This design was run with a modified .lib file in place of the original IHP SG13G2 PDK's. Gate delays, capacitances and power were changed (see the excerpt below), so these are not the results of the original IHP SG13G2. The PDK's .lef, .gds and wire RC files are unchanged.

--- config.mk ---
export PLATFORM = ihp-sg13g2
export DESIGN_NAME = rice_core_execute_stage
export DESIGN_NICKNAME = d
export VERILOG_FILES = /design/src/rtl/rice_core_execute_stage.sv
export SDC_FILE = /design/constraint.sdc
export NUM_CORES = 1
export LEC_CHECK = 0
export BUFFER_PORTS_ARGS = -buffer_cell sg13g2_buf_2
export CAP_MARGIN = 10
export CORE_ASPECT_RATIO = 0.6
export CORE_MARGIN = 20
export CORE_UTILIZATION = 63
export CTS_BUF_LIST = sg13g2_buf_4 sg13g2_buf_8 sg13g2_buf_16
export CTS_CLUSTER_DIAMETER = 30
export CTS_CLUSTER_SIZE = 8
export DETAILED_ROUTE_END_ITERATION = 16
export LIB_FILES = /design/modified/sg13g2_stdcell_typ_1p20V_25C.lib
export PLACE_DENSITY_LB_ADDON = 0.05
export SETUP_SLACK_MARGIN = 0.5
export SLEW_MARGIN = 20
export SYNTH_ARGS = -nofsm -noshare
export SYNTH_HDL_FRONTEND = slang
export SYNTH_SLANG_ARGS = --single-unit
--- constraint.sdc ---
create_clock -name i_clk -period 16.6 [get_ports i_clk]
set_clock_uncertainty 0.15 [all_clocks]
set_input_delay 1.66 -clock i_clk [delete_from_list [all_inputs] [get_ports i_clk]]
set_output_delay 1.66 -clock i_clk [all_outputs]
set_load 0.005 [all_outputs]
--- src/rtl/rice_core_execute_stage.sv ---
// rtl/rice_core_execute_stage.sv - rice core execute stage with operand/result registers and bypass taps
//
// Contents:
//   rice_core_pkg            ALU command/source encodings and the packed alu_operation bundle.
//   rice_core_alu            Combinational ALU. Operand 1 is rs1, pc or zero. Operand 2 is rs2 or imm.
//   rice_core_execute_stage  Two-register execute stage between decode and writeback.
//
// rice_core_execute_stage ports:
//   i_clk, i_rst           clock, asynchronous active-high reset
//   i_flush                drop every in-flight instruction at the next edge
//   i_id_*  / o_id_ready   decode handshake and decoded payload (pc, operands, op, rd)
//   o_wb_*  / i_wb_ready   writeback handshake and result payload
//   o_fwd_ex_*             bypass tap from the operand stage (combinational ALU result)
//   o_fwd_wb_*             bypass tap from the result stage

package rice_core_pkg;

    typedef enum logic [3:0] {
        ALU_ADD  = 4'd0,
        ALU_SUB  = 4'd1,
        ALU_SLL  = 4'd2,
        ALU_SLT  = 4'd3,
        ALU_SLTU = 4'd4,
        ALU_XOR  = 4'd5,
        ALU_SRL  = 4'd6,
        ALU_SRA  = 4'd7,
        ALU_OR   = 4'd8,
        ALU_AND  = 4'd9
    } rice_core_alu_command;

    typedef enum logic [1:0] {
        SRC1_RS1  = 2'd0,
        SRC1_PC   = 2'd1,
        SRC1_ZERO = 2'd2
    } rice_core_alu_source_1;

    typedef enum logic [0:0] {
        SRC2_RS2 = 1'b0,
        SRC2_IMM = 1'b1
    } rice_core_alu_source_2;

    // All-zero encodes ADD rs1+rs2, so a cleared operand register yields result 0.
    typedef struct packed {
        rice_core_alu_command  command;
        rice_core_alu_source_1 source_1;
        rice_core_alu_source_2 source_2;
    } rice_core_alu_operation;

endpackage

// Ports:
//   i_pc, i_rs1, i_rs2, i_imm  candidate operands
//   i_operation                command and operand selects
//   o_result                   XLEN-bit result
module rice_core_alu
    import rice_core_pkg::*;
#(
    parameter int XLEN = 32
) (
    input  logic [XLEN-1:0]        i_pc,
    input  logic [XLEN-1:0]        i_rs1,
    input  logic [XLEN-1:0]        i_rs2,
    input  logic [XLEN-1:0]        i_imm,
    input  rice_core_alu_operation i_operation,
    output logic [XLEN-1:0]        o_result
);

    localparam int SHW = $clog2(XLEN);

    logic [XLEN-1:0] op1;
    logic [XLEN-1:0] op2;
    logic [SHW-1:0]  shamt;

    always_comb begin
        case (i_operation.source_1)
            SRC1_RS1: op1 = i_rs1;
            SRC1_PC:  op1 = i_pc;
            default:  op1 = '0;
        endcase

        op2 = (i_operation.source_2 == SRC2_IMM) ? i_imm : i_rs2;

        // Shift amount uses only the low log2(XLEN) bits of operand 2.
        shamt = op2[SHW-1:0];

        case (i_operation.command)
            ALU_ADD:  o_result = op1 + op2;
            ALU_SUB:  o_result = op1 - op2;
            ALU_SLL:  o_result = op1 << shamt;
            ALU_SLT:  o_result = {{(XLEN-1){1'b0}}, ($signed(op1) < $signed(op2))};
            ALU_SLTU: o_result = {{(XLEN-1){1'b0}}, (op1 < op2)};
            ALU_XOR:  o_result = op1 ^ op2;
            ALU_SRL:  o_result = op1 >> shamt;
            ALU_SRA:  o_result = $unsigned($signed(op1) >>> shamt);
            ALU_OR:   o_result = op1 | op2;
            ALU_AND:  o_result = op1 & op2;
            default:  o_result = '0;
        endcase
    end

endmodule

module rice_core_execute_stage
    import rice_core_pkg::*;
#(
    parameter int XLEN = 32
) (
    input  logic                   i_clk,
    input  logic                   i_rst,
    input  logic                   i_flush,

    input  logic                   i_id_valid,
    output logic                   o_id_ready,
    input  logic [XLEN-1:0]        i_id_pc,
    input  logic [XLEN-1:0]        i_id_rs1_value,
    input  logic [XLEN-1:0]        i_id_rs2_value,
    input  logic [XLEN-1:0]        i_id_imm_value,
    input  rice_core_alu_operation i_id_alu_operation,
    input  logic [4:0]             i_id_rd,
    input  logic                   i_id_rd_write,

    output logic                   o_wb_valid,
    input  logic                   i_wb_ready,
    output logic [XLEN-1:0]        o_wb_pc,
    output logic [XLEN-1:0]        o_wb_result,
    output logic [4:0]             o_wb_rd,
    output logic                   o_wb_rd_write,

    output logic                   o_fwd_ex_valid,
    output logic [4:0]             o_fwd_ex_rd,
    output logic [XLEN-1:0]        o_fwd_ex_value,
    output logic                   o_fwd_wb_valid,
    output logic [4:0]             o_fwd_wb_rd,
    output logic [XLEN-1:0]        o_fwd_wb_value
);

    // Stage A: operand register
    logic                   a_valid_q;
    logic                   a_valid_d;
    logic [XLEN-1:0]        a_pc_q;
    logic [XLEN-1:0]        a_rs1_q;
    logic [XLEN-1:0]        a_rs2_q;
    logic [XLEN-1:0]        a_imm_q;
    rice_core_alu_operation a_op_q;
    logic [4:0]             a_rd_q;
    logic                   a_rd_write_q;

    // Stage B: result register
    logic                   b_valid_q;
    logic                   b_valid_d;
    logic [XLEN-1:0]        b_pc_q;
    logic [XLEN-1:0]        b_result_q;
    logic [4:0]             b_rd_q;
    logic                   b_rd_write_q;

    logic                   b_advance;
    logic                   a_advance;
    logic                   id_ready;
    logic                   id_accept;
    logic                   b_load;
    logic [XLEN-1:0]        alu_result;

    rice_core_alu #(
        .XLEN (XLEN)
    ) u_alu (
        .i_pc        (a_pc_q),
        .i_rs1       (a_rs1_q),
        .i_rs2       (a_rs2_q),
        .i_imm       (a_imm_q),
        .i_operation (a_op_q),
        .o_result    (alu_result)
    );

    // i_wb_ready reaches o_id_ready combinationally through b_advance.
    // This lets a full pipe accept in the same cycle WB drains it, so
    // throughput stays at one per cycle.
    always_comb begin
        b_advance = !b_valid_q || i_wb_ready;
        a_advance = a_valid_q && b_advance;
        id_ready  = !i_flush && (!a_valid_q || b_advance);
        id_accept = i_id_valid && id_ready;
        // Flush wins over advance, so B's payload holds during a flush.
        b_load    = a_advance && !i_flush;

        a_valid_d = a_valid_q;
        if (i_flush) begin
            a_valid_d = 1'b0;
        end else if (id_accept) begin
            a_valid_d = 1'b1;
        end else if (a_advance) begin
            a_valid_d = 1'b0;
        end

        b_valid_d = b_valid_q;
        if (i_flush) begin
            b_valid_d = 1'b0;
        end else if (a_advance) begin
            b_valid_d = 1'b1;
        end else if (i_wb_ready && b_valid_q) begin
            b_valid_d = 1'b0;
        end
    end

    always_ff @(posedge i_clk or posedge i_rst) begin
        if (i_rst) begin
            a_valid_q    <= 1'b0;
            a_pc_q       <= '0;
            a_rs1_q      <= '0;
            a_rs2_q      <= '0;
            a_imm_q      <= '0;
            a_op_q       <= '0;
            a_rd_q       <= '0;
            a_rd_write_q <= 1'b0;
            b_valid_q    <= 1'b0;
            b_pc_q       <= '0;
            b_result_q   <= '0;
            b_rd_q       <= '0;
            b_rd_write_q <= 1'b0;
        end else begin
            a_valid_q <= a_valid_d;
            b_valid_q <= b_valid_d;

            if (id_accept) begin
                a_pc_q       <= i_id_pc;
                a_rs1_q      <= i_id_rs1_value;
                a_rs2_q      <= i_id_rs2_value;
                a_imm_q      <= i_id_imm_value;
                a_op_q       <= i_id_alu_operation;
                a_rd_q       <= i_id_rd;
                // x0 is never written, so drop the write enable at capture.
                a_rd_write_q <= i_id_rd_write && (i_id_rd != 5'd0);
            end

            if (b_load) begin
                b_pc_q       <= a_pc_q;
                b_result_q   <= alu_result;
                b_rd_q       <= a_rd_q;
                b_rd_write_q <= a_rd_write_q;
            end
        end
    end

    assign o_id_ready     = id_ready;

    assign o_wb_valid     = b_valid_q;
    assign o_wb_pc        = b_pc_q;
    assign o_wb_result    = b_result_q;
    assign o_wb_rd        = b_rd_q;
    assign o_wb_rd_write  = b_rd_write_q;

    assign o_fwd_ex_valid = a_valid_q && a_rd_write_q;
    assign o_fwd_ex_rd    = a_rd_q;
    assign o_fwd_ex_value = alu_result;

    assign o_fwd_wb_valid = b_valid_q && b_rd_write_q;
    assign o_fwd_wb_rd    = b_rd_q;
    assign o_fwd_wb_value = b_result_q;

endmodule

--- ihp-sg13g2_excerpts/config.mk ---
# From ihp-sg13g2/config.mk (excerpt)
# A value set with ?= is a default, which the design's own settings replace.
export DONT_USE_CELLS += \
sg13g2_lgcp_1 \
sg13g2_sighold \
sg13g2_slgcp_1 \
sg13g2_dfrbp_2
export CORE_MARGIN ?= 17.5
export PLACE_DENSITY ?= 0.65
export MIN_ROUTING_LAYER    ?= Metal2
export MAX_ROUTING_LAYER    ?= Metal5
--- ihp-sg13g2_excerpts/tech.lef ---
# From ihp-sg13g2/lef/sg13g2_tech.lef (excerpt)
LAYER Metal1
  TYPE ROUTING ;
  DIRECTION HORIZONTAL ;
  PITCH 0.42 ;
  WIDTH 0.16 ;
END Metal1
LAYER Metal2
  TYPE ROUTING ;
  DIRECTION VERTICAL ;
  PITCH 0.48 ;
  WIDTH 0.20 ;
END Metal2
LAYER Metal3
  TYPE ROUTING ;
  DIRECTION HORIZONTAL ;
  PITCH 0.42 ;
  WIDTH 0.20 ;
END Metal3
LAYER Metal4
  TYPE ROUTING ;
  DIRECTION VERTICAL ;
  PITCH 0.48 ;
  WIDTH 0.20 ;
END Metal4
LAYER Metal5
  TYPE ROUTING ;
  DIRECTION HORIZONTAL ;
  PITCH 0.42 ;
  WIDTH 0.20 ;
END Metal5
# From ihp-sg13g2/lef/sg13g2_stdcell.lef (excerpt)
SITE CoreSite
  CLASS CORE ;
  SIZE 0.48 BY 3.78 ;
END CoreSite
--- ihp-sg13g2_excerpts/setRC.tcl ---
# From ihp-sg13g2/setRC.tcl (excerpt)
# Resistance in kohm and capacitance in pF, per um of wire. Final timing uses extracted values instead.
set_layer_rc -layer Metal2 -resistance 2.53519E-03 -capacitance 1.69121E-04
set_layer_rc -layer Metal3 -resistance 1.54329E-03 -capacitance 1.82832E-04
set_layer_rc -layer Metal4 -resistance 6.31424E-04 -capacitance 1.66454E-04
set_layer_rc -layer Metal5 -resistance 6.84051E-04 -capacitance 8.57431E-05
set_wire_rc -signal -resistance 2.07259E-03 -capacitance 1.73072E-04
set_wire_rc -clock -resistance 2.48603E-03 -capacitance 1.44812E-04
--- ihp-sg13g2_excerpts/modified/cells.lib ---
/* modified .lib: these are not the original PDK's values */
/* An excerpt, not the whole library; the values are the modified ones that the flow read. It holds,
   for a selection of cell families, the type with the most instances after synthesis (run 1). It
   also covers part of the worst setup path after synthesis (run 1). Delay tables are given for some
   arcs of that path, cut to the rows and columns near its slews and loads. Of an arc's conditions,
   only those that set its delay on the path are kept. Further tables are examples, with their first
   few index points only. Other cells, attributes and tables are omitted. */
/* /design/modified/sg13g2_stdcell_typ_1p20V_25C.lib (modified) */
library (sg13g2_stdcell_typ_1p20V_25C) {
  delay_model : table_lookup;
  capacitive_load_unit (1,pf);
  leakage_power_unit : "1pW";
  time_unit : "1ns";
  voltage_unit : "1V";
  nom_voltage : 1.2;
  power_lut_template (POWER_7x7ds1) {
    variable_1 : input_transition_time;
    variable_2 : total_output_net_capacitance;
  }
  lu_table_template (TIMING_DELAY_7x7ds1) {
    variable_1 : input_net_transition;
    variable_2 : total_output_net_capacitance;
  }
  power_lut_template (passive_POWER_7x1ds1) {
    variable_1 : input_transition_time;
  }
  cell (sg13g2_a21oi_1) {
    area : 9.072;
    cell_leakage_power : 212.927;
    pin (Y) {
      direction : "output";
      function : "!((A1*A2)+B1)";
    }
    pin (A1) {
      direction : "input";
      capacitance : 0.00379754;
      rise_capacitance : 0.00376226;
      fall_capacitance : 0.00383282;
    }
    pin (A2) {
      direction : "input";
      capacitance : 0.00384236;
      rise_capacitance : 0.00390073;
      fall_capacitance : 0.00378398;
    }
    pin (B1) {
      direction : "input";
      capacitance : 0.00362665;
      rise_capacitance : 0.00371549;
      fall_capacitance : 0.00353782;
    }
  }
  cell (sg13g2_a221oi_1) {
    area : 14.5152;
    pin (Y) {
      direction : "output";
      function : "!((A1*A2)+(B1*B2)+C1)";
      timing () {
        related_pin : "A2";
        timing_sense : negative_unate;
        timing_type : combinational;
        when : "(A1 * !B1 * !B2 * !C1)";
        cell_fall (TIMING_DELAY_7x7ds1) {
          index_1 ("0.0186, 0.0966");
          index_2 ("0.001, 0.0234, 0.039");
          values ( \
            "0.0518904, 0.145996, 0.207593", \
            "0.0830898, 0.181101, 0.242934" \
          );
        }
      }
    }
    pin (A1) {
      direction : "input";
      capacitance : 0.00373785;
      rise_capacitance : 0.00370597;
      fall_capacitance : 0.00376973;
    }
    pin (A2) {
      direction : "input";
      capacitance : 0.00378311;
      rise_capacitance : 0.00384396;
      fall_capacitance : 0.00372228;
    }
    pin (B1) {
      direction : "input";
      capacitance : 0.00368491;
      rise_capacitance : 0.00367442;
      fall_capacitance : 0.00369539;
    }
    pin (B2) {
      direction : "input";
      capacitance : 0.00380594;
      rise_capacitance : 0.00388741;
      fall_capacitance : 0.00372448;
    }
    pin (C1) {
      direction : "input";
      capacitance : 0.00359843;
      rise_capacitance : 0.00369605;
      fall_capacitance : 0.00350082;
    }
  }
  cell (sg13g2_and2_1) {
    area : 9.072;
    cell_leakage_power : 306.87;
    pin (X) {
      direction : "output";
      function : "(A*B)";
    }
    pin (A) {
      direction : "input";
      capacitance : 0.0032799;
      rise_capacitance : 0.00328224;
      fall_capacitance : 0.00327755;
    }
    pin (B) {
      direction : "input";
      capacitance : 0.00327159;
      rise_capacitance : 0.00334045;
      fall_capacitance : 0.00320273;
    }
  }
  cell (sg13g2_and4_1) {
    area : 14.5152;
    pin (X) {
      direction : "output";
      function : "(A*B*C*D)";
      timing () {
        related_pin : "D";
        timing_sense : positive_unate;
        timing_type : combinational;
        cell_rise (TIMING_DELAY_7x7ds1) {
          index_1 ("0.0966, 0.174");
          index_2 ("0.001, 0.0234, 0.039");
          values ( \
            "0.254781, 0.381289, 0.450297", \
            "0.285983, 0.414081, 0.483073" \
          );
        }
      }
    }
    pin (A) {
      direction : "input";
      capacitance : 0.003057;
      rise_capacitance : 0.00303976;
      fall_capacitance : 0.00307425;
    }
    pin (B) {
      direction : "input";
      capacitance : 0.00321957;
      rise_capacitance : 0.00326404;
      fall_capacitance : 0.00317509;
    }
    pin (C) {
      direction : "input";
      capacitance : 0.00321364;
      rise_capacitance : 0.00327011;
      fall_capacitance : 0.00315716;
    }
    pin (D) {
      direction : "input";
      capacitance : 0.0032239;
      rise_capacitance : 0.00329256;
      fall_capacitance : 0.00315524;
    }
  }
  cell (sg13g2_buf_1) {
    area : 7.2576;
    cell_leakage_power : 239.388;
    pin (X) {
      direction : "output";
      function : "A";
      internal_power () {
        related_pin : "A";
        rise_power (POWER_7x7ds1) {
          index_1 ("0.0186, 0.0966");
          index_2 ("0.001, 0.0234");
          values ( \
            "0.00662873, 0.00710433", \
            "0.00631394, 0.00670377" \
          );
        }
      }
    }
    pin (A) {
      direction : "input";
      capacitance : 0.00305558;
      rise_capacitance : 0.00309519;
      fall_capacitance : 0.00301597;
    }
  }
  cell (sg13g2_buf_2) {
    area : 9.072;
    pin (X) {
      direction : "output";
      function : "A";
      timing () {
        related_pin : "A";
        timing_sense : positive_unate;
        timing_type : combinational;
        cell_rise (TIMING_DELAY_7x7ds1) {
          index_1 ("0.0186, 0.0966");
          index_2 ("0.001, 0.0468");
          values ( \
            "0.0493401, 0.111058", \
            "0.0822874, 0.144956" \
          );
        }
      }
    }
    pin (A) {
      direction : "input";
      capacitance : 0.003536;
      rise_capacitance : 0.00359505;
      fall_capacitance : 0.00347695;
    }
  }
  cell (sg13g2_dfrbpq_1) {
    area : 48.9888;
    cell_leakage_power : 816.826;
    pin (Q) {
      direction : "output";
      function : "IQ";
      timing () {
        related_pin : "CLK";
        timing_sense : non_unate;
        timing_type : rising_edge;
        cell_rise (TIMING_DELAY_7x7ds1) {
          index_1 ("0.0186, 0.0966, 0.174");
          index_2 ("0.001, 0.0234, 0.039");
          values ( \
            "0.167254, 0.237065, 0.283413", \
            "0.207455, 0.277881, 0.324353", \
            "0.234921, 0.305218, 0.351678" \
          );
        }
      }
    }
    pin (CLK) {
      direction : "input";
      capacitance : 0.00285277;
      rise_capacitance : 0.00305843;
      fall_capacitance : 0.00261283;
      internal_power () {
        rise_power (passive_POWER_7x1ds1) {
          index_1 ("0.0186, 0.0966");
          values ( \
            "0.015576, 0.0150313" \
          );
        }
      }
    }
    pin (D) {
      direction : "input";
      capacitance : 0.00146221;
      rise_capacitance : 0.00145182;
      fall_capacitance : 0.00147261;
    }
    pin (RESET_B) {
      direction : "input";
      capacitance : 0.00523926;
      rise_capacitance : 0.00524949;
      fall_capacitance : 0.00523073;
    }
    ff (IQ,IQN) {
      clear : "RESET_B'";
      clocked_on : "CLK";
      next_state : "D";
    }
  }
  cell (sg13g2_inv_1) {
    area : 5.4432;
    cell_leakage_power : 80.6441;
    pin (Y) {
      direction : "output";
      function : "!(A)";
      timing () {
        related_pin : "A";
        timing_sense : negative_unate;
        timing_type : combinational;
        cell_rise (TIMING_DELAY_7x7ds1) {
          index_1 ("0.0186, 0.0966, 0.174");
          index_2 ("0.001, 0.0234, 0.039");
          values ( \
            "0.0320809, 0.132439, 0.199894", \
            "0.0621401, 0.198711, 0.268854", \
            "0.0771565, 0.251207, 0.32953" \
          );
        }
      }
    }
    pin (A) {
      direction : "input";
      capacitance : 0.00361299;
      rise_capacitance : 0.00367819;
      fall_capacitance : 0.00354779;
    }
  }
  cell (sg13g2_mux2_1) {
    area : 18.144;
    cell_leakage_power : 403.996;
    pin (X) {
      direction : "output";
      function : "(!S*A0)+(S*A1)";
      timing () {
        related_pin : "S";
        timing_sense : negative_unate;
        timing_type : combinational;
        when : "(A0 * !A1)";
        cell_rise (TIMING_DELAY_7x7ds1) {
          index_1 ("0.0186, 0.0966");
          index_2 ("0.001, 0.0234, 0.039");
          values ( \
            "0.180277, 0.288294, 0.35644", \
            "0.232226, 0.340406, 0.408573" \
          );
        }
      }
      internal_power () {
        related_pin : "S";
        rise_power (POWER_7x7ds1) {
          index_1 ("0.0186, 0.0966, 0.174");
          index_2 ("0.001, 0.0234");
          values ( \
            "0.00998445, 0.0104031", \
            "0.00988397, 0.0102814", \
            "0.00984965, 0.0101692" \
          );
        }
      }
    }
    pin (A0) {
      direction : "input";
      capacitance : 0.00300299;
      rise_capacitance : 0.00304885;
      fall_capacitance : 0.00295713;
    }
    pin (A1) {
      direction : "input";
      capacitance : 0.00311538;
      rise_capacitance : 0.00316105;
      fall_capacitance : 0.00306971;
    }
    pin (S) {
      direction : "input";
      capacitance : 0.00545433;
      rise_capacitance : 0.00550432;
      fall_capacitance : 0.00540435;
    }
  }
  cell (sg13g2_nand2_1) {
    area : 7.2576;
    cell_leakage_power : 203.114;
    pin (Y) {
      direction : "output";
      function : "!(A*B)";
    }
    pin (A) {
      direction : "input";
      capacitance : 0.00366513;
      rise_capacitance : 0.0037181;
      fall_capacitance : 0.00361216;
    }
    pin (B) {
      direction : "input";
      capacitance : 0.00378221;
      rise_capacitance : 0.00393196;
      fall_capacitance : 0.00363245;
    }
  }
  cell (sg13g2_nand4_1) {
    area : 10.8864;
    pin (Y) {
      direction : "output";
      function : "!(A*B*C*D)";
      timing () {
        related_pin : "C";
        timing_sense : negative_unate;
        timing_type : combinational;
        cell_fall (TIMING_DELAY_7x7ds1) {
          index_1 ("0.0186, 0.0966");
          index_2 ("0.001, 0.0234");
          values ( \
            "0.0783978, 0.254543", \
            "0.103792, 0.284231" \
          );
        }
      }
    }
    pin (A) {
      direction : "input";
      capacitance : 0.00364621;
      rise_capacitance : 0.00368614;
      fall_capacitance : 0.00360627;
    }
    pin (B) {
      direction : "input";
      capacitance : 0.00382313;
      rise_capacitance : 0.00394586;
      fall_capacitance : 0.00370039;
    }
    pin (C) {
      direction : "input";
      capacitance : 0.00384692;
      rise_capacitance : 0.00398579;
      fall_capacitance : 0.00370804;
    }
    pin (D) {
      direction : "input";
      capacitance : 0.00380916;
      rise_capacitance : 0.00396401;
      fall_capacitance : 0.00365432;
    }
  }
  cell (sg13g2_nor2_1) {
    area : 7.2576;
    cell_leakage_power : 118.581;
    pin (Y) {
      direction : "output";
      function : "!(A+B)";
      timing () {
        related_pin : "A";
        timing_sense : negative_unate;
        timing_type : combinational;
        cell_rise (TIMING_DELAY_7x7ds1) {
          index_1 ("0.0186, 0.0966");
          index_2 ("0.001, 0.0234, 0.039");
          values ( \
            "0.0411089, 0.169459, 0.257442", \
            "0.0642984, 0.199959, 0.288239" \
          );
        }
      }
    }
    pin (A) {
      direction : "input";
      capacitance : 0.00364882;
      rise_capacitance : 0.00361462;
      fall_capacitance : 0.00368302;
    }
    pin (B) {
      direction : "input";
      capacitance : 0.00350287;
      rise_capacitance : 0.00359132;
      fall_capacitance : 0.00341441;
    }
  }
  cell (sg13g2_o21ai_1) {
    area : 9.072;
    cell_leakage_power : 197.558;
    pin (Y) {
      direction : "output";
      function : "!((A1+A2)*B1)";
      timing () {
        related_pin : "B1";
        timing_sense : negative_unate;
        timing_type : combinational;
        when : "(!A1 * A2)";
        cell_fall (TIMING_DELAY_7x7ds1) {
          index_1 ("0.0186, 0.0966, 0.174");
          index_2 ("0.001, 0.0234");
          values ( \
            "0.0476307, 0.195657", \
            "0.0800572, 0.257252", \
            "0.0972761, 0.309906" \
          );
        }
      }
    }
    pin (A1) {
      direction : "input";
      capacitance : 0.00421444;
      rise_capacitance : 0.00433023;
      fall_capacitance : 0.00409865;
    }
    pin (A2) {
      direction : "input";
      capacitance : 0.00417575;
      rise_capacitance : 0.00440942;
      fall_capacitance : 0.00394207;
    }
    pin (B1) {
      direction : "input";
      capacitance : 0.00401204;
      rise_capacitance : 0.00412453;
      fall_capacitance : 0.00389955;
    }
  }
  cell (sg13g2_or2_1) {
    area : 9.072;
    cell_leakage_power : 187.279;
    pin (X) {
      direction : "output";
      function : "(A+B)";
    }
    pin (A) {
      direction : "input";
      capacitance : 0.00246875;
      rise_capacitance : 0.0024593;
      fall_capacitance : 0.00247819;
    }
    pin (B) {
      direction : "input";
      capacitance : 0.00229712;
      rise_capacitance : 0.00234896;
      fall_capacitance : 0.00224527;
    }
  }
  cell (sg13g2_or4_1) {
    area : 14.5152;
    pin (X) {
      direction : "output";
      function : "(A+B+C+D)";
      timing () {
        related_pin : "D";
        timing_sense : positive_unate;
        timing_type : combinational;
        cell_fall (TIMING_DELAY_7x7ds1) {
          index_1 ("0.0186, 0.0966");
          index_2 ("0.001, 0.0234");
          values ( \
            "0.187154, 0.302494", \
            "0.221546, 0.337357" \
          );
        }
      }
    }
    pin (A) {
      direction : "input";
      capacitance : 0.00258785;
      rise_capacitance : 0.00260102;
      fall_capacitance : 0.00257468;
    }
    pin (B) {
      direction : "input";
      capacitance : 0.00249715;
      rise_capacitance : 0.00253225;
      fall_capacitance : 0.00246206;
    }
    pin (C) {
      direction : "input";
      capacitance : 0.00246439;
      rise_capacitance : 0.00251537;
      fall_capacitance : 0.00241342;
    }
    pin (D) {
      direction : "input";
      capacitance : 0.00238229;
      rise_capacitance : 0.00248657;
      fall_capacitance : 0.00227801;
    }
  }
  cell (sg13g2_xnor2_1) {
    area : 14.5152;
    cell_leakage_power : 336.947;
    pin (Y) {
      direction : "output";
      function : "!(A^B)";
      timing () {
        related_pin : "A";
        timing_sense : non_unate;
        timing_type : combinational;
        cell_rise (TIMING_DELAY_7x7ds1) {
          index_1 ("0.0186, 0.0966, 0.174");
          index_2 ("0.001, 0.0234");
          values ( \
            "0.0815942, 0.279622", \
            "0.122907, 0.327875", \
            "0.148571, 0.369551" \
          );
        }
      }
    }
    pin (A) {
      direction : "input";
      capacitance : 0.00674615;
      rise_capacitance : 0.00678598;
      fall_capacitance : 0.00670632;
    }
    pin (B) {
      direction : "input";
      capacitance : 0.00610597;
      rise_capacitance : 0.00613153;
      fall_capacitance : 0.00608041;
    }
  }
}
Results with the modified .lib:
; Word level (Yosys, flattened, before mapping)
; Index checks and enable logic that the tools add are counted.
; W data, S select, Z words.
[op_classes]
shifts = 3
n_reduce_logical = 18
muxes = 9
addsub = 2
n_lt_le_gt_ge = 2
eq_ne = 10
bitwise = 3
[op_table]
columns = op, count
row1 = $pmux W32 S10, 1
row2 = $lt A32 B32 Y1, 2
row3 = $pmux W32 S2, 1
row4 = $add A32 B32 Y32, 1
row5 = $and A32 B32 Y32, 1
row6 = $mux W32, 1
row7 = $or A32 B32 Y32, 1
row8 = $shl A32 B5 Y32, 1
row9 = $shr A32 B5 Y32, 1
row10 = $sshr A32 B5 Y32, 1
row11 = $sub A32 B32 Y32, 1
row12 = $xor A32 B32 Y32, 1
row13 = $eq A4 B3 Y1 const B, 4
row14 = $eq A4 B2 Y1 const B, 2
row15 = $eq A4 B4 Y1 const B, 2
row16 = $logic_and A1 B1 Y1, 8
row17 = $mux W1, 6
row18 = $reduce_bool A3 Y1, 2
row19 = $reduce_bool A5 Y1, 1
row20 = $eq A4 B1 Y1 const B, 1
row21 = $logic_not A4 Y1, 1
row22 = $logic_not A1 Y1, 3
row23 = $eq A2 B1 Y1 const B, 1
row24 = $logic_not A2 Y1, 1
row25 = $logic_or A1 B1 Y1, 2
[word_totals]
inputBits = 146
output_inout_bits = 148
regBits = 213
wordCells = 62

; Logic depth before layout (Yosys ltp)
; Gate-level depths: netlist (run 1).
[depth]
depth_word = 7
ltp_mapped = 22
ltp_nobuf = 13

; Cells and area by module
; A second synthesis (run 1) with hierarchy kept.
[unflattened]
cells_unflattened = 2108
area_unflattened_um2 = 31362.2
[by_module_without_submodules]
columns = mod, area_each_um2, n_inst, cells_each, seq_area_each_um2
row1 = rice_core_alu, 15999.6, 1, 1607, 0.0
row2 = rice_core_execute_stage, 15362.5, 1, 501, 10434.6

; Worst setup path after synthesis (run 1)
; Ideal clock, no wire load.
[synth_path]
kind = register to output
from = reg a_op_q[0] in the netlist's numbering
to = out o_fwd_ex_value[22]
t_arrival_ns = 2.823
t_required_ns = 14.790
path_buffers = 7
path_stages_with_launch = 20
path_slack_ns = 11.967
path_cell_list = dfrbpq_1 buf_4 buf_8 mux2_1 buf_2 o21ai_1 o21ai_1 o21ai_1 and4_1 buf_1 nand4_1 buf_1 nand3b_1 buf_2 a221oi_1 or3_1 buf_1 mux2_1 o21ai_1 or4_1
[synth_between]
elab_chain_len = 3
elab_cells_between_ends = 10
classes_between = 2 x add/sub / 3 x shift / 2 x mux / 3 x bitwise
[synth_lines]
columns = item, line_no
row1 = "start, declared", 144  ; rice_core_alu_operation a_op_q;
row2 = "start signal, assigned", 228  ; a_op_q <= i_id_alu_operation;
row3 = $mux W32 *, 81  ; op2 = (i_operation.source_2 == SRC2_IMM) ? i_imm : i_rs2;
row4 = "$sub A32 B32 Y32, or another cell as far along", 88  ; ALU_SUB: o_result = op1 - op2;
row5 = $pmux W32 S10 *, 86  ; case (i_operation.command)
row6 = "end, declared", 131  ; output logic [XLEN-1:0] o_fwd_ex_value,
; Every way passes the cells marked *; elsewhere a longest branch is shown, timed or not.

; Worst setup path after layout (run 1)
[layout_path]
from = reg a_op_q[0] in the netlist's numbering
to = out o_fwd_ex_value[29]
; The elaborated chain is that of the path after synthesis.

; The excerpt's cells in the synthesized netlist (run 1)
[synth_cell_usage]
columns = lib_cell, count, total_area_um2
row1 = mux2_1, 293, 5316.2
row2 = buf_1, 263, 1908.7
row3 = nand2_1, 223, 1618.4
row4 = dfrbpq_1, 213, 10434.6
row5 = o21ai_1, 209, 1896.0
row6 = a21oi_1, 159, 1442.4
row7 = nor2_1, 151, 1095.9
row8 = and2_1, 59, 535.2
row9 = a221oi_1, 47, 682.2
row10 = nand4_1, 33, 359.3
row11 = xnor2_1, 31, 450.0
row12 = buf_2, 28, 254.0
row13 = inv_1, 21, 114.3
row14 = or2_1, 15, 136.1
row15 = or4_1, 8, 116.1
row16 = and4_1, 5, 72.6
row17 = types not in the excerpt (21), 406, 5998.8
row18 = all cells, 2164, 32431.0

; Slew, load and delay along the worst setup path after synthesis (run 1)
; Ideal clock, no wire load.
[synth_launch]
kind = register to output
launch_clock_arrival_ns = 0.0000
[synth_arcs]
columns = lib_cell, pins, edge_in_out, input_transition_ns, load_pF, cell_delay_ns
row1 = dfrbpq_1, CLK to Q, rise to rise, 0.0000, 0.0052, 0.1708
row2 = buf_4, A to X, rise to rise, 0.0356, 0.0228, 0.0861
row3 = buf_8, A to X, rise to rise, 0.0356, 0.0740, 0.0816
row4 = mux2_1, S to X, rise to fall, 0.0442, 0.0035, 0.2447
row5 = buf_2, A to X, fall to fall, 0.0578, 0.0410, 0.1176
row6 = o21ai_1, A1 to Y, fall to rise, 0.0652, 0.0041, 0.1654
row7 = o21ai_1, B1 to Y, rise to fall, 0.1283, 0.0062, 0.1315
row8 = o21ai_1, A2 to Y, fall to rise, 0.1032, 0.0033, 0.1662
row9 = and4_1, D to X, rise to rise, 0.1266, 0.0031, 0.2788
row10 = buf_1, A to X, rise to rise, 0.0610, 0.0230, 0.1167
row11 = nand4_1, C to Y, rise to fall, 0.0900, 0.0030, 0.1179
row12 = buf_1, A to X, fall to fall, 0.0833, 0.0185, 0.1090
row13 = nand3b_1, C to Y, fall to rise, 0.0583, 0.0036, 0.0548
row14 = buf_2, A to X, rise to rise, 0.0428, 0.0235, 0.0900
row15 = a221oi_1, A2 to Y, rise to fall, 0.0522, 0.0026, 0.0721
row16 = or3_1, A to X, fall to fall, 0.0711, 0.0030, 0.2100
row17 = buf_1, A to X, fall to fall, 0.0460, 0.0126, 0.0820
row18 = mux2_1, S to X, fall to rise, 0.0430, 0.0041, 0.2116
row19 = o21ai_1, B1 to Y, rise to fall, 0.0572, 0.0023, 0.0730
row20 = or4_1, D to X, fall to fall, 0.0644, 0.0081, 0.2438
[synth_path_end]
t_arrival_ns = 2.8234
t_required_ns = 14.7900
path_slack_ns = 11.9666

Results with the modified .lib:
==> results of run 1 <==
[through the flow]
stage / cell area [um^2] / instances / worst slack [ps] / util / power (mW)
finish: 36760 / 2451 / 9650 / 0.7392 / 3.129
floorplan: 32430 / 2164 / 8731 / - / 2.027
detailed placement: 34200 / 2376 / 10090 / 0.6878 / 2.314
global route: 36760 / 2451 / 9433 / 0.7392 / 3.213
CTS: 36760 / 2451 / 9782 / 0.7392 / 3.093
global placement: 34200 / 2376 / 10340 / 0.6878 / 2.295
[logic make-up after synthesis]
kind of cell | share of synthesized area
compound gates | 0.1548
xor+xnor | 0.01880
buf+inv | 0.08308
flops | 0.3217
mux | 0.2280
simple gates | 0.1936
[cells in the final DEF (no fill, tap or decap), types with 13 or more instances in the layout]
| master | n |
|---|---|
| nand4_1 | 33 |
| and3_1 | 16 |
| a22oi_1 | 38 |
| nand3b_1 | 13 |
| xnor2_1 | 31 |
| and2_1 | 59 |
| inv_1 | 28 |
| mux4_1 | 54 |
| buf_2 | 293 |
| nand2_1 | 223 |
| a221oi_1 | 47 |
| nor3_1 | 53 |
| o21ai_1 | 209 |
| a21o_1 | 45 |
| or2_1 | 15 |
| nand3_1 | 62 |
| buf_16 | 49 |
| buf_1 | 228 |
| mux2_1 | 293 |
| a21oi_1 | 159 |
| nor4_1 | 27 |
| nand2b_1 | 21 |
| nor2b_1 | 27 |
| nor2_1 | 151 |
| dfrbpq_1 | 213 |
[sequential cells by signal, summed over array words and instances (netlist names)]
name	flops
a_pc_q	32
o_wb_rd_write	1
a_imm_q	32
a_rs1_q	32
o_wb_pc	32
o_fwd_wb_value	32
a_valid_q	1
o_wb_valid	1
a_rd_write_q	1
o_fwd_ex_rd	5
o_fwd_wb_rd	5
a_rs2_q	32
a_op_q	7
[critical path: stages (launching register included)]
cell and delay [ps]:
dfrbpq_1 270, buf_1 190, buf_1 190, buf_1 200, mux2_1 410, inv_1 230, nand2_1 200, a221oi_1 370
and3_1 360, nand4_1 490, a21oi_1 240, o21ai_1 220, nor4_1 660, o21ai_1 280, o21ai_1 300, nand2_1 100
nand4_1 70, buf_2 90
[worst paths after layout]
path,to,slack [ps],cells after the start
setup / recovery,o_fwd_ex_value[29],9650,17
setup reg to reg,o_fwd_wb_value[0]$_DFFE_PP0P_,11340,16
min in group asynchronous,o_wb_pc[26]$_DFFE_PP0P_,1580,2
hold reg to reg,o_fwd_wb_value[13]$_DFFE_PP0P_,200,2
max in group asynchronous,a_pc_q[7]$_DFFE_PP0P_,13160,9
hold / removal,o_fwd_wb_value[13]$_DFFE_PP0P_,200,2
[cell type report]
class                   instances  area (um^2)
clock inverters                13        88.91
clock buffers                  62         2466
flip-flops and latches        213        10430
inverters                      25        150.6
fillers                      2243        12970
repair buffers                521         4313
multi-input cells            1617        19300
[power breakdown]
group / switching (mW) / internal, mW
Clock: 0.227 / 0.552
Combinational: 0.625 / 0.484
Sequential: 0.0603 / 1.18
Total: 0.912 / 2.21
[layer usage]
metal,wire length [um],track usage
Metal5,3427,0.01682
Metal4,6727,0.01084
Metal3,40580,0.2629
Metal2,42540,0.3803
==> run summary, run 1 <==
The final cycle utilization of the critical path came out at 0.4187. The number of nets with antenna violations after detailed routing is 0. STA classifies the critical path endpoint as an output pin. The final critical path time including I/O delays and setup came out at 6950 ps. The number of buffers inserted during clock tree synthesis is 46. IR analysis of the VDD net gives a maximum drop of 0.001807 V.

The total count of max-transition violations in the final report is 0. For this run, the number of Yosys warnings is 1. The headroom to the max-slew limit came out at 0.6395. The pin slew with the least headroom to its limit is 903.8 ps.

Summed over all instances, the cell type with the most area after synthesis is dfrbpq_1. The average wire per cell in the routed design is 38.05 um. The hold violation total from the final report came to 0. Counting along the longest clock path gives a buffer depth of 3. Sorting the synthesized cells by how often they occur yields 293 x mux2_1, 263 x buf_1, 223 x nand2_1. The sequential area share after synthesis is 0.3217. The boundary pin count is 294. The net total in the final layout came out at 2570.

The number of I/O port buffers came out at 293. The number of cells upsized or downsized after cts came out at 0. The data arrival at the endpoint of the critical path came out at 5140 ps. The floorplan step defined a die boundary enclosing 71830 um^2. The total core area came out at 49720 um^2. The vertical die dimension came out at 215.8 um. The element type at the critical path start is a flip-flop. The launch instance of the worst register-to-register path is a_op_q[0]$_DFFE_PP0P_. The number of sinks on the clock net is 213.

STA puts the critical path data required time at 14790 ps. Final hold analysis gives a worst-case slack of 204.6 ps. Each instance of the synthesized netlist takes up on average 14.99 um^2. For this design, the CTS-stage hold fixing added 0 buffers.

The tightest min-delay check is of the flip-flop to flip-flop type. The placer's final routability congestion estimate is 0.6946. The power density normalized to cell area came out at 85.12 nW/um^2. The flow ran to the end, and the final reports show no timing, DRC or antenna violations. The number of violations of the max-capacitance limit is 0.

In this run the most critical hold path is launched from o_fwd_wb_value[13]$_DFFE_PP0P_. The number of design rule violations left after detail routing is 0. The source-to-sink clock delay at the later pin of the worst-skew pair came out at 260 ps. The remaining global-route overflow is 0. The number of DRC markers after the initial detailed-route iteration is 1884.

The number of tapcells is 0. Synthesis instantiated 37 different standard cells from the library. The max-fanout violation count came out at 0. The critical path is of the flip-flop to output pin type.

After clock tree synthesis, the clock-pin slew on the worst setup and hold paths is 20 ps. The buffer count from post-CTS setup fixing came out at 0. The fraction of synthesized cell area taken by the top area cell type is 0.3217. The global-route wire length before repair is 135700 um.

Entering global routing, the biggest net connects 9 pins. The ratio of routed vias to standard cells is 7.596. The most frequent cell after synthesis is mux2_1.

The leakage power total came out at 2243 nW. The area growth from synthesis to layout is 13.33%. The detailed-route wire length is 93270 um. For this run, the detailed router's first-pass iteration total came to 5. The count of endpoints failing setup in the final report came out at 0. The net count of the mapped netlist is 2310.

The final-layout setup total negative slack is 0 ps. The synthesized design contains 213 register bits. In this run the worst setup path begins at a_op_q[0]$_DFFE_PP0P_. The repair_antennas step left the layout with diodes totalling 0. For this run, the top clock speed supported by timing is 143.9 MHz. The initial utilization of the core area, before any placement, comes to 0.6523.

The total number of H-tree levels is 3. The prevailing post-synth register cell is dfrbpq_1. The total track usage is 0.1645. The fraction of layout instances using a drive strength above 1 is 0.1514. The initial antenna violation count is 0. CTS placed an instance of buf_16 at the clock tree root. TritonCTS built the clock tree.

The total number of placement rows came out at 45. The overall via count from detail_route is 18.62k. The number of instances in the synthesized netlist is 2164. The largest fanout of any net on the critical path is 8. Setup repair after global routing left no endpoint under its margin. The number of global-route vias before repair came to 18.05k. The width of the die came out at 332.9 um. The mapped netlist covers 32430 um^2. The HPWL after detailed placement came out at 76940 um.

Sorting the synthesized cells by area gives the leading types as dfrbpq_1 32%, mux2_1 16%, mux4_1 6.3%.
Note: power is estimated with default switching activity, not from simulation.
==> run 2, diff against run 1 <==
Settings changed: CORE_UTILIZATION 63 to 60.
Clock period 16.6 ns to 7 ns, I/O delays scaled along.
Results with the modified .lib:
==> run 2 against run 1 <==
Against the previous run: routed wire length is 2.2% higher; setup slack got worse by 8700 ps; via count fell by 0.69%; first-iteration DRC count is 3.5% lower; global-route usage fell by 0.37 points; core utilization down 1.8 points; clock-buffer cell count increased by 16; clock power grew to 3.0 times the previous value; critical path depth increased by 1; cell area rose by 2.3%; die area is 4.2% higher; critical path type unchanged; critical endpoint unchanged.
==> run summary, run 2 (synthesis gave the netlist of run 1 again) <==
The flow ran to the end, and the final reports show no timing, DRC or antenna violations. The global-route wire length before repair is 138700 um. The worst setup path is of the flip-flop to output pin kind. The total core area is 52080 um^2. The hold violation total from the final report is 0.

Headroom to the max-slew limit came out at 0.6525. The non-filler instance count after layout came out at 2479. The number of DRC markers after the initial detailed-route iteration came out at 1819. The critical path goes through buf_1 -> buf_1 -> buf_1 -> buf_1 -> buf_1 -> nand2b_1 -> and2_1 -> or4_1 -> and4_1 -> nand4_1 -> a21oi_2 -> nor3_1 -> nor4_1 -> o21ai_1 -> o21ai_1 -> nand2_1 -> nand4_1 -> buf_2. Among the stages of the critical path, the cell type that occurs most often is buf_1.

Of all nets on the critical path, the largest fanout is 8. The max-fanout violation count is 0. The maximum buffer depth of the clock tree came out at 3. Data on the critical path is required at its endpoint by 6150 ps. The buffer count from post-CTS setup fixing came out at 0. The largest delay contributor family on the critical path is simple AND/OR/NAND/NOR gates.

The pin slew with the least headroom to its limit came out at 871.3 ps. The net total in the final layout came out at 2584. At the later pin of the worst-skew pair, clock insertion delay measures 270 ps. The tree is rooted in a buf_16. After clock tree synthesis, the repair step resized 0 gates.

The number of stages on the worst hold path came out at 2. The worst stage delay on the critical path is 720 ps. The initial antenna violation count is 0.

The total number of H-tree levels is 3. TritonCTS built the clock tree. The fraction of layout instances using a drive strength above 1 is 0.1618.

The layout overhead on the synthesized area came out at 15.89%. The initial cell density of the core is 0.6227. Setup violations remaining at the end of the flow were counted as 0.

In this run the most critical hold path is launched from o_fwd_wb_value[13]$_DFFE_PP0P_. The width of the die is 340.2 um. Based on the critical path, the design can be clocked at up to 165.6 MHz.

The total count of max-transition violations in the final report came out at 0. Dividing the final minimum period by the clock period gives 0.8624. The capturing element type of the critical path is an output pin.

The data arrival at the endpoint of the critical path is 5190 ps. The total die area is 74860 um^2. The worst-case setup margin in the final layout came out at 962.9 ps. The HPWL after detailed placement is 77990 um. The final-layout setup total negative slack came out at 0 ps. The tree built by TritonCTS fans out to 213 sinks.

The remaining global-route overflow came out at 0. The number of global-route vias before repair is 18.06k. The first detailed-routing pass ran for 5 iterations. Clock-pin slew was measured on the worst setup and hold paths at 20 ps. The number of inserted filler cells in the final layout came out at 2363. The final critical path time including I/O delays and setup came out at 6037 ps. The number of diodes came out at 0. The average wire per cell in the routed design came out at 38.46 um. The element type at the critical path start is a flip-flop. Leaving out fill and tap cells, the most frequent cells in the layout are 293 x mux2_1, 293 x buf_2, 230 x buf_1. During placement, the flow inserted port buffers numbering 293. At the end of routability-driven placement, the weighted congestion stood at 0.6443. The launch instance of the worst register-to-register path is a_op_q[0]$_DFFE_PP0P_. The ratio of routed vias to standard cells came out at 7.459. The number of placed cells counting well taps came out at 2378. After detailed routing, the number of remaining DRC violations is 0.

The largest voltage drop on the vdd net came out at 0.01364 V. The worst register-to-register path ends at o_fwd_wb_value[0]$_DFFE_PP0P_. In the final layout, flip-flops and latches occupy 10430 um^2. Power spread over the standard cell area amounts to 211.0 nW/um^2.

The total track usage is 0.1608. At the placement stage, the worst setup path has a slack of 1476 ps. The total number of placement rows came out at 46. The tightest min-delay check is of the flip-flop to flip-flop type. On the critical path, the stage with the largest delay is an instance of nor4_1. The end point of the most critical hold path is o_fwd_wb_value[13]$_DFFE_PP0P_. Setup repair after global routing left no endpoint under its margin. The vertical die dimension came out at 220.1 um. Tap insertion was completed with 0 tapcells. The detailed-route wire length is 95340 um. 294 I/O pins were placed. The leakage power total is 2510 nW. The total power consumption of the routed design is 7.930 mW. The number of nets with antenna violations after detailed routing came out at 0. The worst setup slack for register-to-register paths is 1760 ps. The footprint of the multi-input gates is 19300 um^2. The number of buffer and inverter stages on the critical path came out at 6. The worst hold slack came out at 189.1 ps. The hold buffer count at CTS is 0. The pin count of the biggest net entering global routing came out at 9.

The overall via count from detail_route is 18.49k. The depth of the most critical reg-to-reg path is 17. The number of violations of the max-capacitance limit is 0.

The number of buffers inserted during clock tree synthesis came out at 58.
## run 2: changes by cell type in the layout (fill, tap and decap cells not counted)
cell / previous run / this run
buf_16: 49 / 65
inv_2: 6 / 15
inv_4: 4 / 9
inv_1: 28 / 24
buf_1: 228 / 230
buf_4: 7 / 8
buf_8: 6 / 5
## run 2: how the worst max path moves through the flow
stage	start	endpoint	slack, ps	cells after the start
detailed placement	a_op_q[0]$_DFFE_PP0P_	o_fwd_ex_value[29]	1480	18
floorplan	i_rst	a_imm_q[0]$_DFFE_PP0P_	2980	1
global placement	a_op_q[0]$_DFFE_PP0P_	o_fwd_ex_value[29]	1620	19
CTS	a_op_q[0]$_DFFE_PP0P_	o_fwd_ex_value[29]	1110	18
finish	a_op_q[0]$_DFFE_PP0P_	o_fwd_ex_value[29]	960	18
global route	a_op_q[0]$_DFFE_PP0P_	o_fwd_ex_value[29]	740	18
## run 2: cell type report
class	count	share of cell area
Multi-Input combinational cell	1617	0.5136
Timing Repair Buffer	523	0.1151
Inverter	25	0.004055
Clock buffer	78	0.08467
Sequential cell	213	0.2776
Clock inverter	23	0.004924
## run 2: routing by layer
| layer | GRT usage | wire length (um) |
|---|---|---|
| Metal2 | 0.3657 | 43370 |
| Metal3 | 0.2624 | 42090 |
| Metal4 | 0.008204 | 6490 |
| Metal5 | 0.01674 | 3398 |
## run 2: power breakdown
part | switching [mW] | internal, mW
Combinational | 1.49 | 1.15
Sequential | 0.141 | 2.79
Clock | 0.649 | 1.70
Total | 2.28 | 5.64
## run 2: worst min-delay path, delay by kind of cell, from the launching register on
kind,cells,cell delay (ps)
simple gates,1,70
flops,1,200
compound gates,1,30
## run 2: stage by stage
step             util  cell area, um^2
6_report       0.7217            37590
3_3_place_gp   0.6570            34220
3_5_place_dp   0.6570            34220
2_1_floorplan       -            32430
4_1_cts        0.7217            37590
5_1_grt        0.7217            37590
==> run 3, diff against run 2 <==
Settings changed: CORE_UTILIZATION 60 to 54.
Clock period 7 ns to 5.3 ns, I/O delays scaled along.
Results with the modified .lib:
==> run 3 against run 2 <==
Against the previous run: flip-flop and latch count stayed put; combinational power rose by 35%; cell area about the same; highest routed layer unchanged.
==> run summary, run 3 (synthesis gave the netlist of run 1 again) <==
From synthesis to final layout, the design area changed by 15.86%. The total core area came out at 58500 um^2. The worst hold slack is 203.5 ps.

The die is 356.4 um wide. The hold buffer count at CTS came out at 0. The buffer type at the clock tree root is buf_16.

The worst-case setup margin in the final layout came out at 503.8 ps. The number of I/O port buffers is 293. The number of sinks on the clock net is 213. The fraction of layout instances using a drive strength above 1 is 0.1670.

The number of inserted filler cells in the final layout is 3028. The final cycle utilization of the critical path came out at 0.9049. The maximum buffer depth of the clock tree is 3. The clock slew at the register clock pins of the worst setup and hold paths is 20 ps.

The total die area came out at 81910 um^2. In this run the power density over the cells is 271.2 nW/um^2. Together, buffers and inverters on the worst path number 6. Grouping stages by cell kind, the critical path spends the most delay in buffers and inverters.

In the routed layout, each cell is associated on average with a via count of 7.243. Setup repair after global routing left no endpoint under its margin. The number of buffers inserted during clock tree synthesis came out at 54. The first-pass iteration count of the detailed router came out at 5.

The max-fanout violation count is 0. The source-to-sink clock delay at the later pin of the worst-skew pair is 270 ps. The net switching component of the power came out at 2.955 mW.

The final-layout setup total negative slack came out at 0 ps. The maximum operating frequency came out at 208.5 MHz. The worst setup path is launched from a flip-flop. The leakage power total came out at 3336 nW. The number of global-route vias before repair came out at 17.72k. The number of nets with antenna violations after detailed routing is 0. The worst slack at placement came out at 522.4 ps. The slowest stage cell on the critical path is o21ai_1. The endpoint required time on the critical path is 4620 ps.

The share of total power dissipated in sequential elements is 0.380. The number of antenna diodes in the final layout is 0. The final critical path time including I/O delays and setup came out at 4796 ps.

The initial cell density of the core is 0.5544. Entering global routing, the biggest net connects 9 pins. The design internal power came out at 7.233 mW. At the pin with the least slew margin, the transition time is 848.4 ps. The average wire per cell in the routed design came out at 38.12 um. In this design, the stage delay of the slowest critical-path cell is 510 ps. Walking the worst path, the cells encountered are buf_2 -> buf_2 -> mux2_1 -> buf_1 -> buf_1 -> buf_1 -> mux4_1 -> nor2_1 -> a21oi_1 -> mux2_1 -> nand2_1 -> o21ai_1 -> o21ai_1 -> nor3_1 -> o21ai_1 -> buf_2. The number of DRC markers after the initial detailed-route iteration came out at 1486. The largest fanout of any net on the critical path came out at 8. The number of design rule violations left after detail routing came out at 0. The non-filler instance count after layout is 2509. The data arrival at the endpoint of the critical path came out at 4120 ps. The hold violation total from the final report came out at 0. In the layout the commonest cells are 308 x buf_2, 285 x mux2_1, 254 x buf_1. The total number of placement rows is 49. The HPWL after detailed placement came out at 79220 um. The vertical die dimension came out at 229.8 um. The number of violations of the max-capacitance limit came out at 0. The congestion estimate from routability-driven global placement came to 0.6530. The headroom to the max-slew limit is 0.6616. Leaving out fill and tap cells, the most frequent cell in the layout is buf_2.

CTS built an H-tree with a depth of 3. The remaining global-route overflow came out at 0. TritonCTS built the clock tree. The largest voltage drop on the vdd net is 0.006233 V. The total count of max-transition violations in the final report is 0. The boundary pin count is 294.

The overall via count from detail_route is 18.17k. In the global route stage, overall resource usage came out at 0.1466. The count of endpoints failing setup in the final report is 0. The net total in the final layout came out at 2621. The final layout contains routed wiring with a total length of 95640 um. The first global-routing pass estimated 136800 um of wire. The initial antenna violation count came out at 0. Of the total power, the share spent switching nets is 0.2899. The critical path is of the flip-flop to output pin type. The clock group share of total power is 0.271. The number of placed cells counting well taps came out at 2396. The logic gate share of total power came out at 0.349. The worst setup path is captured at an output pin. The flow inserted 0 tap cells. The worst hold path belongs to the class flip-flop to flip-flop. The run finished with clean final reports.
[run 3: cell count changes in the layout (fill, tap and decap cells not counted), sizes merged]
cell | previous run | this run
buf | 601 | 632
inv | 48 | 47
[run 3: per-stage QoR]
stage / area, um^2 / utilization / power (mW)
6_report: 37580 / 0.6423 / 10.19
3_5_place_dp: 34360 / 0.5873 / 7.285
4_1_cts: 37350 / 0.6384 / 10.06
5_1_grt: 37580 / 0.6423 / 10.48
3_3_place_gp: 34360 / 0.5873 / 7.252
2_1_floorplan: 32430 / - / 6.308
[run 3: repair_timing]
item / in CTS / in global routing
resized for setup: 5 / 14
pin swaps: 2 / 16
setup endpoints to repair: 9 / 22
setup buffers: 2 / 21
[run 3: final timing paths]
path / startpoint / end / slack, ps / cells after the start
worst min register to register: o_fwd_wb_value[13]$_DFFE_PP0P_ / o_fwd_wb_value[13]$_DFFE_PP0P_ / 200 / 2
min in group asynchronous: i_rst / o_wb_pc[26]$_DFFE_PP0P_ / 470 / 2
worst max register to register: a_op_q[0]$_DFFE_PP0P_ / o_fwd_wb_value[17]$_DFFE_PP0P_ / 1040 / 16
worst max-delay path: a_op_q[0]$_DFFE_PP0P_ / o_fwd_ex_value[17] / 500 / 16
max in group asynchronous: i_rst / a_imm_q[7]$_DFFE_PP0P_ / 3160 / 9
worst min-delay path: o_fwd_wb_value[13]$_DFFE_PP0P_ / o_fwd_wb_value[13]$_DFFE_PP0P_ / 200 / 2
[run 3: power groups by stage]
stage               logic (mW)  clock network (mW)  registers (mW)
floorplan                 2.45                   0            3.85
global placement          3.37                   0            3.88
detailed placement        3.40                   0            3.89
CTS                       3.42                2.76            3.87
global route              3.74                2.84            3.90
finish                    3.56                2.76            3.87
[run 3: worst reg2reg max path, stage delays in order, from the launching register on]
cell and delay (ps):
dfrbpq_1 270, buf_2 140, buf_2 130, mux2_1 220, buf_1 240, buf_1 260, buf_1 350, mux4_1 490
nor2_1 140, a21oi_1 100, mux2_1 340, nand2_1 80, o21ai_1 190, o21ai_1 510, nor3_1 110, o21ai_1 150
mux2_1 240
[run 3: final cells by class]
| cell class | instances | area, um^2 | share of cell area |
|---|---|---|---|
| clock inverter | 22 | 165.1 | 0.004394 |
| clock buffer | 68 | 2791 | 0.07426 |
| inverter | 25 | 152.4 | 0.004056 |
| multi-input combinational | 1617 | 19350 | 0.5149 |
| sequential | 213 | 10440 | 0.2777 |
| timing repair buffer | 564 | 4685 | 0.1247 |
[run 3: routing by layer]
layer | vias to the layer above | wire length [um] | GRT usage
Metal4 | 153 | 5415 | 0.005387
Metal3 | 992 | 43870 | 0.2486
Metal5 | - | 2879 | 0.01281
Metal1 | 8534 | - | -
Metal2 | 8494 | 43470 | 0.3267
